**config.mk**
```make
export PLATFORM = ihp-sg13g2
export DESIGN_NAME = cpu_reset_sequencer_flat
export DESIGN_NICKNAME = d
export VERILOG_FILES = /design/src/rtl/cpu_reset_pkg.sv /design/src/rtl/cpu_reset_sequencer_if.sv /design/src/rtl/cdc_sync_bit.sv /design/src/rtl/cpu_reset_sequencer.sv /design/src/flat_wrapper.sv
export SDC_FILE = /design/constraint.sdc
export NUM_CORES = 1
export LEC_CHECK = 0
export BUFFER_PORTS_ARGS = -buffer_cell sg13g2_buf_2
export CAP_MARGIN = 25
export CORE_AREA = 22 22 85 88
export DETAILED_ROUTE_END_ITERATION = 8
export DIE_AREA = 0 0 107 110
export PLACE_DENSITY = 0.78
export REMOVE_ABC_BUFFERS = 1
export SLEW_MARGIN = 15
export SYNTH_ARGS = -nofsm -noshare
export SYNTH_HDL_FRONTEND = slang
export SYNTH_SLANG_ARGS = --single-unit
```
**constraint.sdc**
```tcl
create_clock -name clk_cpu -period 1.2 [get_ports clk_cpu]
set_input_delay 0.18 -clock clk_cpu [delete_from_list [all_inputs] [get_ports clk_cpu]]
set_output_delay 0.18 -clock clk_cpu [all_outputs]
set_load 0.05 [all_outputs]
```
**src/rtl/cpu_reset_pkg.sv**
```systemverilog
// rtl/cpu_reset_pkg.sv - shared types and sizing helper for the CPU reset sequencer
package cpu_reset_pkg;

    typedef enum logic [2:0] {
        ST_WAIT_LOCK,
        ST_STABLE,
        ST_POR_REL,
        ST_RUN,
        ST_SW_RST
    } rst_state_t;

    // Counter must hold the largest interval without wrapping, plus one bit of headroom.
    function automatic int cnt_width(input int a, input int b, input int c);
        int m;
        m = a;
        if (b > m) m = b;
        if (c > m) m = c;
        return $clog2(m) + 1;
    endfunction

endpackage

```
**src/rtl/cpu_reset_sequencer_if.sv**
```systemverilog
// rtl/cpu_reset_sequencer_if.sv - lock/request inputs and reset outputs of the CPU reset sequencer
interface cpu_reset_sequencer_if;

    logic locked;
    logic sw_reset_req;
    logic lock_lost_clr;
    logic por_resetn;
    logic sys_resetn;
    logic reset_busy;
    logic lock_lost;

    modport master (
        output locked, sw_reset_req, lock_lost_clr,
        input  por_resetn, sys_resetn, reset_busy, lock_lost
    );

    modport slave (
        input  locked, sw_reset_req, lock_lost_clr,
        output por_resetn, sys_resetn, reset_busy, lock_lost
    );

endinterface

```
**src/rtl/cdc_sync_bit.sv**
```systemverilog
// rtl/cdc_sync_bit.sv - single-bit multi-flop synchroniser with async active-low reset
module cdc_sync_bit #(
    parameter int   STAGES    = 2,
    parameter logic RESET_VAL = 1'b0
) (
    input  logic clk,
    input  logic rst_n,
    input  logic d,
    output logic q
);

    logic [STAGES-1:0] sync_q;

    always_ff @(posedge clk or negedge rst_n) begin
        if (!rst_n) begin
            sync_q <= {STAGES{RESET_VAL}};
        end else begin
            sync_q <= {sync_q[STAGES-2:0], d};
        end
    end

    assign q = sync_q[STAGES-1];

endmodule

```
**src/rtl/cpu_reset_sequencer.sv**
```systemverilog
// rtl/cpu_reset_sequencer.sv - sequences por/sys reset release from clock lock; re-enters reset on lock loss or sw request
module cpu_reset_sequencer
    import cpu_reset_pkg::*;
#(
    parameter int SYNC_STAGES        = 2,
    parameter int LOCK_STABLE_CYCLES = 1024,
    parameter int POR_EXTRA_CYCLES   = 16,
    parameter int SW_RESET_CYCLES    = 8
) (
    input  logic                        clk_cpu,
    input  logic                        resetn,
    cpu_reset_sequencer_if.slave        rst_if
);

    localparam int CNT_W = cnt_width(LOCK_STABLE_CYCLES, POR_EXTRA_CYCLES, SW_RESET_CYCLES);

    // Terminal values are one less than the interval: the exit edge is the interval's last cycle.
    localparam logic [CNT_W-1:0] STABLE_LAST = CNT_W'(LOCK_STABLE_CYCLES - 1);
    localparam logic [CNT_W-1:0] POR_LAST    = CNT_W'(POR_EXTRA_CYCLES - 1);
    localparam logic [CNT_W-1:0] SW_LAST     = CNT_W'(SW_RESET_CYCLES - 1);
    localparam logic [CNT_W-1:0] CNT_MAX     = '1;

    rst_state_t       state_q;
    rst_state_t       state_d;
    logic [CNT_W-1:0] cnt_q;
    logic             locked_s;
    logic             por_d;
    logic             sys_d;
    logic             lost_set;
    logic             por_q;
    logic             sys_q;
    logic             busy_q;
    logic             lost_q;

    cdc_sync_bit #(
        .STAGES    (SYNC_STAGES),
        .RESET_VAL (1'b0)
    ) u_lock_sync (
        .clk   (clk_cpu),
        .rst_n (resetn),
        .d     (rst_if.locked),
        .q     (locked_s)
    );

    always_ff @(posedge clk_cpu or negedge resetn) begin
        if (!resetn) begin
            state_q <= ST_WAIT_LOCK;
        end else begin
            state_q <= state_d;
        end
    end

    always_comb begin
        state_d = state_q;
        unique case (state_q)
            ST_WAIT_LOCK: begin
                if (locked_s) state_d = ST_STABLE;
            end
            ST_STABLE: begin
                if (!locked_s)                 state_d = ST_WAIT_LOCK;
                else if (cnt_q == STABLE_LAST) state_d = ST_POR_REL;
            end
            ST_POR_REL: begin
                if (!locked_s)              state_d = ST_WAIT_LOCK;
                else if (cnt_q == POR_LAST) state_d = ST_RUN;
            end
            ST_RUN: begin
                // Lock loss outranks a simultaneous software request.
                if (!locked_s)                 state_d = ST_WAIT_LOCK;
                else if (rst_if.sw_reset_req)  state_d = ST_SW_RST;
            end
            ST_SW_RST: begin
                if (!locked_s)             state_d = ST_WAIT_LOCK;
                else if (cnt_q == SW_LAST) state_d = ST_RUN;
            end
            default: state_d = ST_WAIT_LOCK;
        endcase
    end

    // One shared counter: cleared on every state change and in the untimed states, saturating otherwise.
    always_ff @(posedge clk_cpu or negedge resetn) begin
        if (!resetn) begin
            cnt_q <= '0;
        end else if (state_d != state_q || state_q == ST_WAIT_LOCK || state_q == ST_RUN) begin
            cnt_q <= '0;
        end else if (cnt_q != CNT_MAX) begin
            cnt_q <= cnt_q + 1'b1;
        end
    end

    always_comb begin
        por_d    = (state_d == ST_POR_REL) || (state_d == ST_RUN) || (state_d == ST_SW_RST);
        sys_d    = (state_d == ST_RUN);
        lost_set = !locked_s && ((state_q == ST_RUN) || (state_q == ST_SW_RST));
    end

    always_ff @(posedge clk_cpu or negedge resetn) begin
        if (!resetn) begin
            por_q  <= 1'b0;
            sys_q  <= 1'b0;
            busy_q <= 1'b1;
            lost_q <= 1'b0;
        end else begin
            por_q  <= por_d;
            sys_q  <= sys_d;
            busy_q <= !sys_d;
            if (lost_set) begin
                lost_q <= 1'b1;
            end else if (rst_if.lock_lost_clr) begin
                lost_q <= 1'b0;
            end
        end
    end

    assign rst_if.por_resetn = por_q;
    assign rst_if.sys_resetn = sys_q;
    assign rst_if.reset_busy = busy_q;
    assign rst_if.lock_lost  = lost_q;

endmodule

```
**src/flat_wrapper.sv**
```systemverilog
// flat-port wrapper written by rule: the top's interface ports become plain ports
module cpu_reset_sequencer_flat import cpu_reset_pkg::*;
#(
    parameter int SYNC_STAGES        = 2,
    parameter int LOCK_STABLE_CYCLES = 1024,
    parameter int POR_EXTRA_CYCLES   = 16,
    parameter int SW_RESET_CYCLES    = 8
)
  (clk_cpu, resetn, rst_if_locked, rst_if_sw_reset_req, rst_if_lock_lost_clr, rst_if_por_resetn, rst_if_sys_resetn, rst_if_reset_busy, rst_if_lock_lost);
  cpu_reset_sequencer_if rst_if_i ();
  input  logic clk_cpu;
  input  logic resetn;
  input wire logic [$bits(rst_if_i.locked)-1:0] rst_if_locked;
  input wire logic [$bits(rst_if_i.sw_reset_req)-1:0] rst_if_sw_reset_req;
  input wire logic [$bits(rst_if_i.lock_lost_clr)-1:0] rst_if_lock_lost_clr;
  output wire logic [$bits(rst_if_i.por_resetn)-1:0] rst_if_por_resetn;
  output wire logic [$bits(rst_if_i.sys_resetn)-1:0] rst_if_sys_resetn;
  output wire logic [$bits(rst_if_i.reset_busy)-1:0] rst_if_reset_busy;
  output wire logic [$bits(rst_if_i.lock_lost)-1:0] rst_if_lock_lost;
  assign rst_if_i.locked = rst_if_locked;
  assign rst_if_i.sw_reset_req = rst_if_sw_reset_req;
  assign rst_if_i.lock_lost_clr = rst_if_lock_lost_clr;
  assign rst_if_por_resetn = rst_if_i.por_resetn;
  assign rst_if_sys_resetn = rst_if_i.sys_resetn;
  assign rst_if_reset_busy = rst_if_i.reset_busy;
  assign rst_if_lock_lost = rst_if_i.lock_lost;
  cpu_reset_sequencer #(.SYNC_STAGES(SYNC_STAGES), .LOCK_STABLE_CYCLES(LOCK_STABLE_CYCLES), .POR_EXTRA_CYCLES(POR_EXTRA_CYCLES), .SW_RESET_CYCLES(SW_RESET_CYCLES)) u_core (.clk_cpu(clk_cpu), .resetn(resetn), .rst_if(rst_if_i));
endmodule
```
**ihp-sg13g2_excerpts/config.mk**
```make
# From ihp-sg13g2/config.mk (excerpt)
# The design's config.mk overrides what is set with ?=.
export DONT_USE_CELLS += \
sg13g2_lgcp_1 \
sg13g2_sighold \
sg13g2_slgcp_1 \
sg13g2_dfrbp_2
export IO_PLACER_V ?= Metal2
export IO_PLACER_H ?= Metal3
export CORE_MARGIN ?= 17.5
export PLACE_DENSITY ?= 0.65
export MIN_ROUTING_LAYER    ?= Metal2
export MAX_ROUTING_LAYER    ?= Metal5
```
**ihp-sg13g2_excerpts/tech.lef**
```lef
# From ihp-sg13g2/lef/sg13g2_tech.lef (excerpt)
LAYER Metal2
  TYPE ROUTING ;
  DIRECTION VERTICAL ;
  PITCH 0.48 ;
  WIDTH 0.20 ;
END Metal2
LAYER Metal3
  TYPE ROUTING ;
  DIRECTION HORIZONTAL ;
  PITCH 0.42 ;
  WIDTH 0.20 ;
END Metal3
LAYER Metal4
  TYPE ROUTING ;
  DIRECTION VERTICAL ;
  PITCH 0.48 ;
  WIDTH 0.20 ;
END Metal4
LAYER Metal5
  TYPE ROUTING ;
  DIRECTION HORIZONTAL ;
  PITCH 0.42 ;
  WIDTH 0.20 ;
END Metal5
# From ihp-sg13g2/lef/sg13g2_stdcell.lef (excerpt)
SITE CoreSite
  CLASS CORE ;
  SIZE 0.48 BY 3.78 ;
END CoreSite
```
**ihp-sg13g2_excerpts/setRC.tcl**
```tcl
# From ihp-sg13g2/setRC.tcl (excerpt)
# kohm/um and pF/um, for estimates until the routed wires are extracted.
set_layer_rc -layer Metal2 -resistance 2.53519E-03 -capacitance 1.69121E-04
set_layer_rc -layer Metal3 -resistance 1.54329E-03 -capacitance 1.82832E-04
set_layer_rc -layer Metal4 -resistance 6.31424E-04 -capacitance 1.66454E-04
set_layer_rc -layer Metal5 -resistance 6.84051E-04 -capacitance 8.57431E-05
set_wire_rc -signal -resistance 2.07259E-03 -capacitance 1.73072E-04
set_wire_rc -clock -resistance 2.48603E-03 -capacitance 1.44812E-04
```
**ihp-sg13g2_excerpts/cells.lib**
```liberty
/* Parts of the Liberty data used for synthesis and timing (excerpt, values as in the source). It
   holds, for a selection of cell families, the type with the most total area after synthesis of run
   1. Some cells of the worst setup path after layout of run 1 are included. Delay tables are given
   for some arcs of that path, cut to the rows and columns near its slews and loads. Of an arc's
   conditions, only those that set its delay on the path are kept. Other cells, attributes and
   tables are omitted. */
/* ihp-sg13g2/lib/sg13g2_stdcell_typ_1p20V_25C.lib */
library (sg13g2_stdcell_typ_1p20V_25C) {
  delay_model : table_lookup;
  capacitive_load_unit (1,pf);
  leakage_power_unit : "1pW";
  time_unit : "1ns";
  voltage_unit : "1V";
  nom_temperature : 25;
  nom_voltage : 1.2;
  operating_conditions (sg13g2_stdcell_typ_1p20V_25C) {
    process : 1;
    temperature : 25;
    voltage : 1.2;
  }
  lu_table_template (TIMING_DELAY_7x7ds1) {
    variable_1 : input_net_transition;
    variable_2 : total_output_net_capacitance;
  }
  cell (sg13g2_a221oi_1) {
    area : 14.5152;
    pin (Y) {
      direction : "output";
      function : "!((A1*A2)+(B1*B2)+C1)";
      timing () {
        related_pin : "A1";
        timing_sense : negative_unate;
        timing_type : combinational;
        when : "(A2 * !B1 * !B2 * !C1)";
        cell_fall (TIMING_DELAY_7x7ds1) {
          index_1 ("0.0186, 0.0966, 0.174");
          index_2 ("0.001, 0.0234");
          values ( \
            "0.0513112, 0.151401", \
            "0.0874307, 0.193523", \
            "0.111719, 0.232021" \
          );
        }
      }
    }
    pin (A1) {
      direction : "input";
      capacitance : 0.00296655;
    }
    pin (A2) {
      direction : "input";
      capacitance : 0.00300247;
    }
    pin (B1) {
      direction : "input";
      capacitance : 0.00292453;
    }
    pin (B2) {
      direction : "input";
      capacitance : 0.00302059;
    }
    pin (C1) {
      direction : "input";
      capacitance : 0.0028559;
    }
  }
  cell (sg13g2_buf_8) {
    area : 23.5872;
    pin (X) {
      direction : "output";
      function : "A";
      timing () {
        related_pin : "A";
        timing_sense : positive_unate;
        timing_type : combinational;
        cell_rise (TIMING_DELAY_7x7ds1) {
          index_1 ("0.0186, 0.0966, 0.174");
          index_2 ("0.001, 0.1872");
          values ( \
            "0.0558704, 0.128711", \
            "0.0936785, 0.167695", \
            "0.118276, 0.194256" \
          );
        }
      }
    }
    pin (A) {
      direction : "input";
      capacitance : 0.00856578;
    }
  }
  cell (sg13g2_dfrbpq_1) {
    area : 48.9888;
    cell_leakage_power : 510.516;
    pin (Q) {
      direction : "output";
      function : "IQ";
      timing () {
        related_pin : "CLK";
        timing_sense : non_unate;
        timing_type : rising_edge;
        cell_fall (TIMING_DELAY_7x7ds1) {
          index_1 ("0.0186, 0.0966");
          index_2 ("0.001, 0.0234");
          values ( \
            "0.154285, 0.209118", \
            "0.191894, 0.246853" \
          );
        }
      }
    }
    pin (CLK) {
      direction : "input";
      capacitance : 0.00276968;
    }
    pin (D) {
      direction : "input";
      capacitance : 0.00141962;
    }
    pin (RESET_B) {
      direction : "input";
      capacitance : 0.00508666;
    }
    ff (IQ,IQN) {
      clear : "RESET_B'";
      clocked_on : "CLK";
      next_state : "D";
    }
  }
  cell (sg13g2_nand3_1) {
    area : 9.072;
    pin (Y) {
      direction : "output";
      function : "!(A*B*C)";
      timing () {
        related_pin : "C";
        timing_sense : negative_unate;
        timing_type : combinational;
        cell_rise (TIMING_DELAY_7x7ds1) {
          index_1 ("0.0966, 0.174, 0.3294");
          index_2 ("0.001, 0.0234");
          values ( \
            "0.0617536, 0.139592", \
            "0.0792797, 0.175198", \
            "0.102656, 0.231595" \
          );
        }
      }
    }
    pin (A) {
      direction : "input";
      capacitance : 0.00287977;
    }
    pin (B) {
      direction : "input";
      capacitance : 0.00300949;
    }
    pin (C) {
      direction : "input";
      capacitance : 0.00297917;
    }
  }
  cell (sg13g2_nor2_2) {
    area : 10.8864;
    cell_leakage_power : 165.861;
    pin (Y) {
      direction : "output";
      function : "!(A+B)";
    }
    pin (A) {
      direction : "input";
      capacitance : 0.00580332;
    }
    pin (B) {
      direction : "input";
      capacitance : 0.00560432;
    }
  }
  cell (sg13g2_nor3_2) {
    area : 16.3296;
    pin (Y) {
      direction : "output";
      function : "!(A+B+C)";
      timing () {
        related_pin : "A";
        timing_sense : negative_unate;
        timing_type : combinational;
        cell_fall (TIMING_DELAY_7x7ds1) {
          index_1 ("0.0186, 0.0966, 0.174");
          index_2 ("0.001, 0.0468");
          values ( \
            "0.0262725, 0.0810748", \
            "0.0566135, 0.128272", \
            "0.0743555, 0.164919" \
          );
        }
      }
    }
    pin (A) {
      direction : "input";
      capacitance : 0.00575969;
    }
    pin (B) {
      direction : "input";
      capacitance : 0.0057518;
    }
    pin (C) {
      direction : "input";
      capacitance : 0.00557185;
    }
  }
  cell (sg13g2_nor4_2) {
    area : 21.7728;
    pin (Y) {
      direction : "output";
      function : "!(A+B+C+D)";
      timing () {
        related_pin : "C";
        timing_sense : negative_unate;
        timing_type : combinational;
        cell_rise (TIMING_DELAY_7x7ds1) {
          index_1 ("0.0186, 0.0966");
          index_2 ("0.001, 0.0468, 0.078");
          values ( \
            "0.0914896, 0.366506, 0.550948", \
            "0.115165, 0.392629, 0.577629" \
          );
        }
      }
    }
    pin (A) {
      direction : "input";
      capacitance : 0.00575888;
    }
    pin (B) {
      direction : "input";
      capacitance : 0.00571716;
    }
    pin (C) {
      direction : "input";
      capacitance : 0.00567206;
    }
    pin (D) {
      direction : "input";
      capacitance : 0.00553397;
    }
  }
  cell (sg13g2_o21ai_1) {
    area : 9.072;
    cell_leakage_power : 126.64;
    pin (Y) {
      direction : "output";
      function : "!((A1+A2)*B1)";
    }
    pin (A1) {
      direction : "input";
      capacitance : 0.00337155;
    }
    pin (A2) {
      direction : "input";
      capacitance : 0.0033406;
    }
    pin (B1) {
      direction : "input";
      capacitance : 0.00320963;
    }
  }
  cell (sg13g2_or4_1) {
    area : 14.5152;
    pin (X) {
      direction : "output";
      function : "(A+B+C+D)";
      timing () {
        related_pin : "A";
        timing_sense : positive_unate;
        timing_type : combinational;
        cell_fall (TIMING_DELAY_7x7ds1) {
          index_1 ("0.0186, 0.0966, 0.174");
          index_2 ("0.001, 0.0234");
          values ( \
            "0.186325, 0.273292", \
            "0.21251, 0.299456", \
            "0.231399, 0.318971" \
          );
        }
      }
    }
    pin (A) {
      direction : "input";
      capacitance : 0.00258785;
    }
    pin (B) {
      direction : "input";
      capacitance : 0.00249715;
    }
    pin (C) {
      direction : "input";
      capacitance : 0.00246439;
    }
    pin (D) {
      direction : "input";
      capacitance : 0.00238229;
    }
  }
}
```
* Cells and area after synthesis of run 1, for the excerpt's cell types
** Cells by type
- dfrbpq_1 :: number 20, area of all instances 979.8 µm²
- o21ai_1 :: number 11, area of all instances 99.8 µm²
- nor2_2 :: number 8, area of all instances 87.1 µm²
- nand3_1 :: number 6, area of all instances 54.4 µm²
- nor3_2 :: number 3, area of all instances 49.0 µm²
- buf_8 :: number 2, area of all instances 47.2 µm²
- or4_1 :: number 2, area of all instances 29.0 µm²
- nor4_2 :: number 1, area of all instances 21.8 µm²
- a221oi_1 :: number 1, area of all instances 14.5 µm²
- other types (23) :: number 52, area of all instances 524.3 µm²
- total :: number 106, area of all instances 1906.9 µm²

* Slew, load and delay along the final worst setup path of run 1
Extracted parasitics: loads include the wires, and delays are computed at the effective capacitance, not at the whole load.
** Launch
- Path kind :: register to register
- Clock arrival at the launching flip-flop :: 0.1870 ns
** Arcs
- dfrbpq_1 :: pins CLK -> Q, edges rise -> fall, input wire delay 0.0000 ns, input slew 0.0534 ns, load capacitance 0.0169 pF, cell delay 0.2100 ns
- or4_1 :: pins A -> X, edges fall -> fall, input wire delay 0.0002 ns, input slew 0.0598 ns, load capacitance 0.0139 pF, cell delay 0.2501 ns
- nor4_2 :: pins C -> Y, edges fall -> rise, input wire delay 0.0002 ns, input slew 0.0767 ns, load capacitance 0.0103 pF, cell delay 0.1655 ns
- a221oi_1 :: pins A1 -> Y, edges rise -> fall, input wire delay 0.0002 ns, input slew 0.1590 ns, load capacitance 0.0075 pF, cell delay 0.1410 ns
- nand3_1 :: pins C -> Y, edges fall -> rise, input wire delay 0.0001 ns, input slew 0.1104 ns, load capacitance 0.0050 pF, cell delay 0.0795 ns
- buf_4 :: pins A -> X, edges rise -> rise, input wire delay 0.0000 ns, input slew 0.0565 ns, load capacitance 0.0176 pF, cell delay 0.1047 ns
- buf_8 :: pins A -> X, edges rise -> rise, input wire delay 0.0002 ns, input slew 0.0354 ns, load capacitance 0.0598 pF, cell delay 0.0865 ns
- nor3_2 :: pins A -> Y, edges rise -> fall, input wire delay 0.0015 ns, input slew 0.0421 ns, load capacitance 0.0034 pF, cell delay 0.0385 ns
** At the end point
- Arrival :: 1.2651 ns
- Data required time :: 1.2783 ns
- Slack :: 0.0132 ns

==> impl_metrics.toml, run 1 <==
[routing]
viasPerCell = 6.30
drt_wl_total_um = 2960
drc_errors = 0
metal2_length_um = 1540
vias = 863
routed-wl-metal3_um = 1330
route.metal4.wl_um = 86
ant_nets = 0
first_pass_iters = 4
wire_per_inst_um = 21.6
drt-initial-drc-count = 70

[grt]
grt_pass1_wl_um = 4480
antenna_found_initial = 0
grt_max_degree = 9
grt_overflow_total = 0
grt_pass1_vias = 817
track_usage = 0.0365

[setup_path]
cp.arrival_ns = 1.27
rr_startpoint = "u_core.cnt_q[6]"
r2r_setup_slack_ns = 0.01
critPathKind = "flop to flop"
cp_max_fo = 8
cp-start-kind = "flop"
endpoint_kind = "flop"
r2r_cells = 7
r2r_end = "u_core.cnt_q[2]"
cp_data_required_time_ns = 1.28

[synthesis]
synth_area_mm2 = 0.00191
yosys.area.top_type_share = 0.514
yosysSeqAreaShare = 0.514
synth_cells = 106
synth_area_per_cell_um2 = 18.0
post-synth-top-area-cell = "dfrbpq_1"
synth_cell_types = 32
yosys_warnings = 1
synth_area_leaders = "dfrbpq_1 (51%), o21ai_1 (5.2%), nor2_2 (4.6%), nand3_1 (2.9%), nand2_1 (2.7%)"
ys_ff_latch = 20

[pwr]
powerDensity_mw_per_mm2 = 552
p_comb_frac = 0.057
power_frac_clock = 0.173
p_int_uw = 1020
vdd.ir_drop.worst_uv = 4170
p_sw_frac = 0.144
p_leak_uw = 0.129
p_seq_frac = 0.769
power_switching_uw = 172

[floorplanning]
coreArea_mm2 = 0.00404
start_util = 0.472
io_pins = 9
die_area_mm2 = 0.0118
num_rows = 17
die_h_um = 110
taps = 0
die_w_um = 107

[clock_network]
htree_levels = 2
clockBufferDepth = 2
root_buffer = "buf_2"
cts_made_buffers = 5
cts.clk_slew.worst_paths_ns = 0.05
clk-insertion-delay-late_ns = 0.19
cts_tree = "built"
cts.sinks = 20

[hold_path]
whs_endpoint = "u_core.u_lock_sync.sync_q[0]"
hold_depth = 1
min_from = "rst_if_locked"
hold_class = "primary input to flop"

[cells_and_area]
drive_gt1_frac = 0.255
fillCellCount = 228
finalNetCount = 144
final_util = 0.535
area_growth_pct = 13.3
diodes = 0

[place]
dp_hpwl_um = 2200
gp_congestion = 0.462
port-buffer-count = 8
dp_slack_ns = 0.0184

[timing]
max_freq_ghz = 0.843
setup_violations = 0
tightest_slew_ns = 0.204
fin_crit_sh = 0.989
period_needed_ns = 1.19
final_hold_viol_count = 0
slew_violations = 0
tns_ns = 0
timing.slew.headroom = 0.919
hold_ws_ns = 0.0770
drv_fanout = 0
fin_ws_ns = 0.0132
finalClockSkew_ns = 0.00304

[outcome]
outcome = "complete, no violations"

[job]
drv_cap = 0
cell type report:
type / count / area [um2] / share of cell area
Clock buffer: 5 / 45.4 / 0.0210
Inverter: 5 / 27.2 / 0.0126
Multi-Input combinational cell: 78 / 853 / 0.395
Sequential cell: 20 / 985 / 0.456
Timing Repair Buffer: 29 / 250 / 0.116
metrics by stage:
stage	instance area, um2	power [uW]	std cells
6_report	2160	1190	137
3_5_place_dp	2050	995	126
2_1_floorplan	1850	960	103
4_1_cts	2110	1200	132
5_1_grt	2160	1240	137
3_3_place_gp	2050	993	126
sequential cells by signal, summed over array words and instances, names as in the netlist:
name                       flops
u_core.rst_if.sys_resetn       1
u_core.rst_if.lock_lost        1
u_core.cnt_q                  11
u_core.rst_if.por_resetn       1
u_core.rst_if.reset_busy       1
u_core.u_lock_sync.sync_q      2
u_core.state_q                 3
cell usage in the layout, fill, tap and decap left out, types with 2 or more instances in the layout:
master / instances
a21oi_1: 3
o21ai_1: 11
nor2_1: 3
buf_1: 18
and3_1: 3
nand2_1: 7
dfrbpq_2: 3
nor2b_1: 2
nor2_2: 8
and4_2: 2
buf_2: 14
nand3_1: 6
a22oi_1: 2
dfrbpq_1: 17
inv_1: 5
and4_1: 2
nand4_1: 3
and2_1: 3
or4_1: 2
nand2b_1: 5
nor4_1: 2
nor3_2: 4
power by group through the flow:
stage          sequential [uW]  clock, uW  combinational [uW]
6_report                   918        207                68.6
5_1_grt                    917        245                74.3
4_1_cts                    916        218                68.2
3_5_place_dp               930          0                64.7
3_3_place_gp               930          0                62.8
2_1_floorplan              930          0                29.6
how the worst max path moves through the flow:
stage / from / endpoint / slack [ns] / cells after the start
2_1_floorplan: u_core.state_q[1] / u_core.cnt_q[2] / -0.09 / 5
3_3_place_gp: u_core.state_q[1] / u_core.cnt_q[2] / 0.06 / 6
3_5_place_dp: u_core.state_q[1] / u_core.cnt_q[2] / 0.02 / 6
4_1_cts: u_core.cnt_q[0] / u_core.cnt_q[2] / 0.02 / 7
5_1_grt: u_core.cnt_q[6] / u_core.cnt_q[7] / -0.05 / 7
6_report: u_core.cnt_q[6] / u_core.cnt_q[2] / 0.01 / 7
synth_stat cells:
cell type  count
a21o_1         1
a21oi_1        3
a221oi_1       1
a22oi_1        2
and2_1         3
and3_1         3
and4_1         2
and4_2         2
buf_1          1
buf_8          2
dfrbpq_1      20
inv_1          5
mux2_1         1
mux2_2         1
nand2_1        7
nand2b_1       5
nand3_1        6
nand3b_1       1
nand4_1        3
nor2_1         3
nor2_2         8
nor2b_1        2
nor3_1         1
nor3_2         3
nor4_1         2
nor4_2         1
o21ai_1       11
or2_1          1
or3_1          1
or4_1          2
xnor2_1        1
xor2_1         1
kinds of logic after synthesis:
group / Yosys count / synth area share
xor gates and xnor gates: 2 / 0.0152
DFF: 20 / 0.514
muxes: 2 / 0.0200
and+or+nand+nor: 56 / 0.316
AOI/OAI and AO/OA: 18 / 0.0923
buffers and inverters: 8 / 0.0428
worst max-delay path: stages (launching register included):
cell and delay [ns]:
dfrbpq_1 0.21, or4_1 0.25, nor4_2 0.17, a221oi_1 0.14, nand3_1 0.08, buf_4 0.10
buf_8 0.09, nor3_2 0.04
repair_timing:
action / in CTS / in global routing
setup buffers: 1 / 5
gates resized for setup: 0 / 4
pin swaps: 1 / 5
hold buffers: 0 / 0
setup endpoints to repair: 2 / 11
routing by layer:
layer | up-vias | track usage | share of wire
Metal1 | 459 | - | -
Metal2 | 389 | 0.0850 | 0.52
Metal3 | 15 | 0.0631 | 0.45
Metal4 | 0 | 0 | 0.029
Metal5 | - | 0 | 0
(Power assumes the default switching activity.)
==> run 2, diff against run 1 <==
--- a/config.mk
+++ b/config.mk
@@ -5,12 +5,12 @@
 export SDC_FILE = /design/constraint.sdc
 export NUM_CORES = 1
 export LEC_CHECK = 0
-export BUFFER_PORTS_ARGS = -buffer_cell sg13g2_buf_2
 export CAP_MARGIN = 25
 export CORE_AREA = 22 22 85 88
 export DETAILED_ROUTE_END_ITERATION = 8
 export DIE_AREA = 0 0 107 110
-export PLACE_DENSITY = 0.78
+export DONT_BUFFER_PORTS = 1
+export PLACE_DENSITY = 0.75
 export REMOVE_ABC_BUFFERS = 1
 export SLEW_MARGIN = 15
 export SYNTH_ARGS = -nofsm -noshare
==> constraint.sdc (replaced) <==
create_clock -name clk_cpu -period 1.3 [get_ports clk_cpu]
set_input_delay 0.195 -clock clk_cpu [delete_from_list [all_inputs] [get_ports clk_cpu]]
set_output_delay 0.195 -clock clk_cpu [all_outputs]
set_load 0.05 [all_outputs]
==> run 2 against run 1 <==
Net effect:
- clock skew rose by 0.00091 ns
- setup slack better by 0.097 ns
- flip-flop and latch count stayed put
- largest power group unchanged
- hold slack improved by 0.014 ns
- register-to-register slack improved by 0.097 ns
==> impl_metrics.toml, run 2 (synthesis gave the netlist of run 1 again) <==
[outcome]
outcome = "complete, no violations"

[routing]
vias = 840
wire_per_inst_um = 24.9
drc_errors = 0
drt_wl_total_um = 3020
first_pass_iters = 4
ant_nets = 0
drt-initial-drc-count = 68
viasPerCell = 6.94

[cells_and_area]
diodes = 0
finalNetCount = 128
largest_register_ffs = 11
regMostFlops = "u_core.cnt_q"
drive_gt1_frac = 0.198
final_util = 0.500
reg.largest.list = "u_core.cnt_q x11, u_core.state_q x3, u_core.u_lock_sync.sync_q x2"
final_cell_mix = "dfrbpq_1 (19), o21ai_1 (11), buf_1 (10)"
layout_commonest_cell = "dfrbpq_1"
area_growth_pct = 5.99

[grt]
grt_pass1_wl_um = 4710
grt_max_degree = 21
grt_pass1_vias = 815
grt_overflow_total = 0
track_usage = 0.0376
antenna_found_initial = 0

[pwr]
vdd.ir_drop.worst_uv = 6140
powerDensity_mw_per_mm2 = 543
p_leak_uw = 0.134

[setup_path]
cp_max_fo = 8
crit_chain = "nand2b_1 -> nor4_1 -> a22oi_1 -> nand3_1 -> buf_8 -> nor3_2"
cp-start-kind = "flop"
critPathKind = "flop to flop"
cp.arrival_ns = 1.26
critPathSlowestCell = "dfrbpq_1"
cp_data_required_time_ns = 1.37
slowest_delay_ns = 0.28
endpoint_kind = "flop"

[clock_network]
clk-insertion-delay-late_ns = 0.20
root_buffer = "buf_2"
cts.clk_slew.worst_paths_ns = 0.06
cts.sinks = 20
clockBufferDepth = 2
cts_tree = "built"
htree_levels = 2
cts_made_buffers = 5

[floorplanning]
die_h_um = 110
coreArea_mm2 = 0.00404
io_pins = 9
taps = 0
start_util = 0.472
num_rows = 17
die_w_um = 107
die_area_mm2 = 0.0118

[place]
dp_hpwl_um = 2170
gp_congestion = 0.476
port-buffer-count = 0

[timing]
max_freq_ghz = 0.840
period_needed_ns = 1.19
setup_violations = 0
tns_ns = 0
fin_crit_sh = 0.915
finalClockSkew_ns = 0.00395
slew_violations = 0
timing.slew.headroom = 0.905
final_hold_viol_count = 0
rsz0062_at_grt = "false"
drv_fanout = 0
tightest_slew_ns = 0.238

[hold_path]
hold_class = "primary input to asynchronous set/reset pin"

[job]
drv_cap = 0
## run 2: report_power, final
part / switching, uW / internal [uW]
clock network: 126 / 76.4
registers: 6.86 / 838
logic: 27.9 / 21.7
total: 160 / 936
## run 2: what timing repair did
item | 4_1_cts | 5_1_grt
pin swaps | 1 | 4
setup endpoints to repair | 1 | 11
hold endpoints to repair | 0 | 1
setup buffers | 1 | 6
gates resized for setup | 0 | 2
hold buffers | 0 | 1
## run 2: per-stage QoR
step	hold slack [ns]	worst slack (ns)	std cells	power, uW	area, um2
global placement	0.191	0.119	108	901	1910
detailed placement	0.188	0.0339	108	903	1910
CTS	0.0168	0.0298	114	1100	1960
finish	0.0908	0.110	121	1100	2020
global route	0.0672	0.0104	121	1130	2020
floorplan	0.184	0.0148	103	886	1850
## run 2: metal layers
layer | track usage | routed length [um]
Metal2 | 0.0919 | 1600
Metal5 | 0 | 0
Metal4 | 0.00204 | 64
Metal3 | 0.0602 | 1350
## run 2: worst paths after layout
kind	slack, ns	endpoint	startpoint	cells past startpoint
worst max-delay path	0.11	u_core.cnt_q[7]	u_core.state_q[2]	6
worst min-delay path	0.09	u_core.cnt_q[10]	resetn	0
worst min register to register	0.20	u_core.u_lock_sync.sync_q[1]	u_core.u_lock_sync.sync_q[0]	0
max in group asynchronous	1.19	u_core.rst_if.reset_busy	resetn	0
min in group clk_cpu	0.12	u_core.rst_if.lock_lost	rst_if_lock_lost_clr	2
worst max register to register	0.11	u_core.cnt_q[7]	u_core.state_q[2]	6
## run 2: cell type report
cell class	instances	area [um2]
Multi-Input combinational cell	78	846
Clock buffer	5	45.4
Fill cell	232	2020
Sequential cell	20	982
Timing Repair Buffer	13	122
Inverter	5	27.2
## run 2: worst max-delay path, delay by kind of cell, from the launching register on
kind	cells	cell delay (ns)
and+or+nand+nor	4	0.47
DFF	1	0.28
AOI/OAI and AO/OA	1	0.17
buffers and inverters	1	0.14
==> run 3, diff against run 2 <==
--- a/config.mk
+++ b/config.mk
@@ -6,11 +6,13 @@
 export NUM_CORES = 1
 export LEC_CHECK = 0
 export CAP_MARGIN = 25
-export CORE_AREA = 22 22 85 88
+export CELL_PAD_IN_SITES_DETAIL_PLACEMENT = 1
+export CELL_PAD_IN_SITES_GLOBAL_PLACEMENT = 1
+export CORE_MARGIN = 22
+export CORE_UTILIZATION = 49
 export DETAILED_ROUTE_END_ITERATION = 8
-export DIE_AREA = 0 0 107 110
 export DONT_BUFFER_PORTS = 1
-export PLACE_DENSITY = 0.75
+export PLACE_DENSITY = 0.88
 export REMOVE_ABC_BUFFERS = 1
 export SLEW_MARGIN = 15
 export SYNTH_ARGS = -nofsm -noshare
==> run 3 against run 2 <==
Net effect:
- sequential share of layout area rose by 0.71 points
- non-clock buffer count fell by 4
- die area decreased by 3.8%
- critical path type unchanged
- highest routed layer unchanged
==> impl_metrics.toml, run 3 (synthesis gave the netlist of run 1 again) <==
[cells_and_area]
finalNetCount = 124
final_util = 0.532
seq_area_um2 = 982
layout_commonest_cell = "dfrbpq_1"
reg.largest.list = "u_core.cnt_q x11, u_core.state_q x3, u_core.u_lock_sync.sync_q x2"
multiInputGateArea_um2 = 846
regMostFlops = "u_core.cnt_q"
final_cell_mix = "dfrbpq_1 (19), o21ai_1 (11), nor2_2 (8)"
fillCellCount = 254
largest_register_ffs = 11
area_growth_pct = 4.47
drive_gt1_frac = 0.197
diodes = 0

[timing]
slew_violations = 0
setup_violations = 0
fin_crit_sh = 0.931
max_freq_ghz = 0.826
period_needed_ns = 1.21
rsz0062_at_grt = "false"
tns_ns = 0
drv_fanout = 0
final_hold_viol_count = 0
tightest_slew_ns = 0.234
timing.slew.headroom = 0.907
finalClockSkew_ns = 0.00793

[routing]
drt_wl_total_um = 2990
ant_nets = 0
drt-initial-drc-count = 27
vias = 786
viasPerCell = 6.72
drc_errors = 0
wire_per_inst_um = 25.6
first_pass_iters = 4

[floorplanning]
start_util = 0.509
die_h_um = 106
die_area_mm2 = 0.0113
io_pins = 9
taps = 0
die_w_um = 106
coreArea_mm2 = 0.00374
num_rows = 16

[pwr]
p_leak_uw = 0.105
vdd.ir_drop.worst_uv = 5310
powerDensity_mw_per_mm2 = 549

[clock_network]
cts_made_buffers = 5
cts.sinks = 20
clockBufferDepth = 2
root_buffer = "buf_2"
cts.clk_slew.worst_paths_ns = 0.06
htree_levels = 2
clk-insertion-delay-late_ns = 0.19
cts_tree = "built"

[setup_path]
r2r_cells = 6
r2r_end = "u_core.cnt_q[2]"
cp_data_required_time_ns = 1.37
rr_startpoint = "u_core.state_q[0]"
endpoint_kind = "flop"
cp.arrival_ns = 1.28
cp-start-kind = "flop"
r2r_setup_slack_ns = 0.09
critPathKind = "flop to flop"
cp_max_fo = 8

[place]
gp_congestion = 0.470
port-buffer-count = 0
dp_hpwl_um = 2200

[grt]
grt_overflow_total = 0
grt_max_degree = 21
grt_pass1_wl_um = 4710
grt_pass1_vias = 800
antenna_found_initial = 0
track_usage = 0.0400

[hold_path]
hold_class = "primary input to asynchronous set/reset pin"

[outcome]
outcome = "complete, no violations"

[job]
drv_cap = 0
[run 3: cell count changes in the layout (fill, tap and decap cells not counted)]
cell | before | now
and3_2 | 1 | 0
and3_1 | 2 | 3
buf_1 | 10 | 6
[run 3: worst max-delay path by stage]
stage | depth (start not counted) | end | slack, ns | from
after global placement | 6 | u_core.cnt_q[7] | 0.12 | u_core.state_q[1]
after CTS | 6 | u_core.cnt_q[2] | 0.04 | u_core.state_q[1]
after detailed placement | 6 | u_core.cnt_q[2] | 0.05 | u_core.state_q[1]
final | 6 | u_core.cnt_q[2] | 0.09 | u_core.state_q[0]
after floorplan | 5 | u_core.cnt_q[2] | 0.01 | u_core.state_q[1]
after global routing | 6 | u_core.cnt_q[7] | 0.02 | u_core.state_q[0]
[run 3: area by class of cell]
| class | instances | area share |
|---|---|---|
| clock buffers | 5 | 0.0228 |
| inverters | 5 | 0.0137 |
| multi-input cells | 78 | 0.424 |
| flip-flops and latches | 20 | 0.493 |
| repair buffers | 9 | 0.0464 |
[run 3: per-layer routing]
layer / GRT usage / wire length, um / up-vias
Metal1: - / - / 416
Metal2: 0.111 / 1660 / 364
Metal3: 0.0567 / 1290 / 6
Metal4: 0 / 35 / 0
Metal5: 0 / 0 / -
[run 3: critical path, stage by stage (launching register included)]
cell and delay [ns]:
dfrbpq_1 0.24, nor2_2 0.08, and3_1 0.11, a221oi_1 0.23
nand3_1 0.20, buf_8 0.14, nor3_2 0.08
[run 3: what timing repair did]
action / 4_1_cts / 5_1_grt
hold buffers: 0 / 1
setup buffers: 0 / 4
setup endpoints to repair: 0 / 10
hold endpoints to repair: 0 / 1
gates resized for setup: 0 / 1
[run 3: power breakdown]
part,internal [uW],switching (uW)
Sequential,838,8.47
Combinational,21.7,25.7
Clock,76.4,122
[run 3: metrics by stage]
| step | instances | area, um2 | worst slack [ns] | total power (uW) | hold slack [ns] |
|---|---|---|---|---|---|
| CTS | 112 | 1940 | 0.0367 | 1100 | 0.0218 |
| global route | 117 | 1990 | 0.0177 | 1130 | 0.0750 |
| global placement | 107 | 1900 | 0.121 | 901 | 0.185 |
| floorplan | 103 | 1850 | 0.0148 | 886 | 0.184 |
| finish | 117 | 1990 | 0.0894 | 1090 | 0.0948 |
| detailed placement | 107 | 1900 | 0.0537 | 903 | 0.185 |
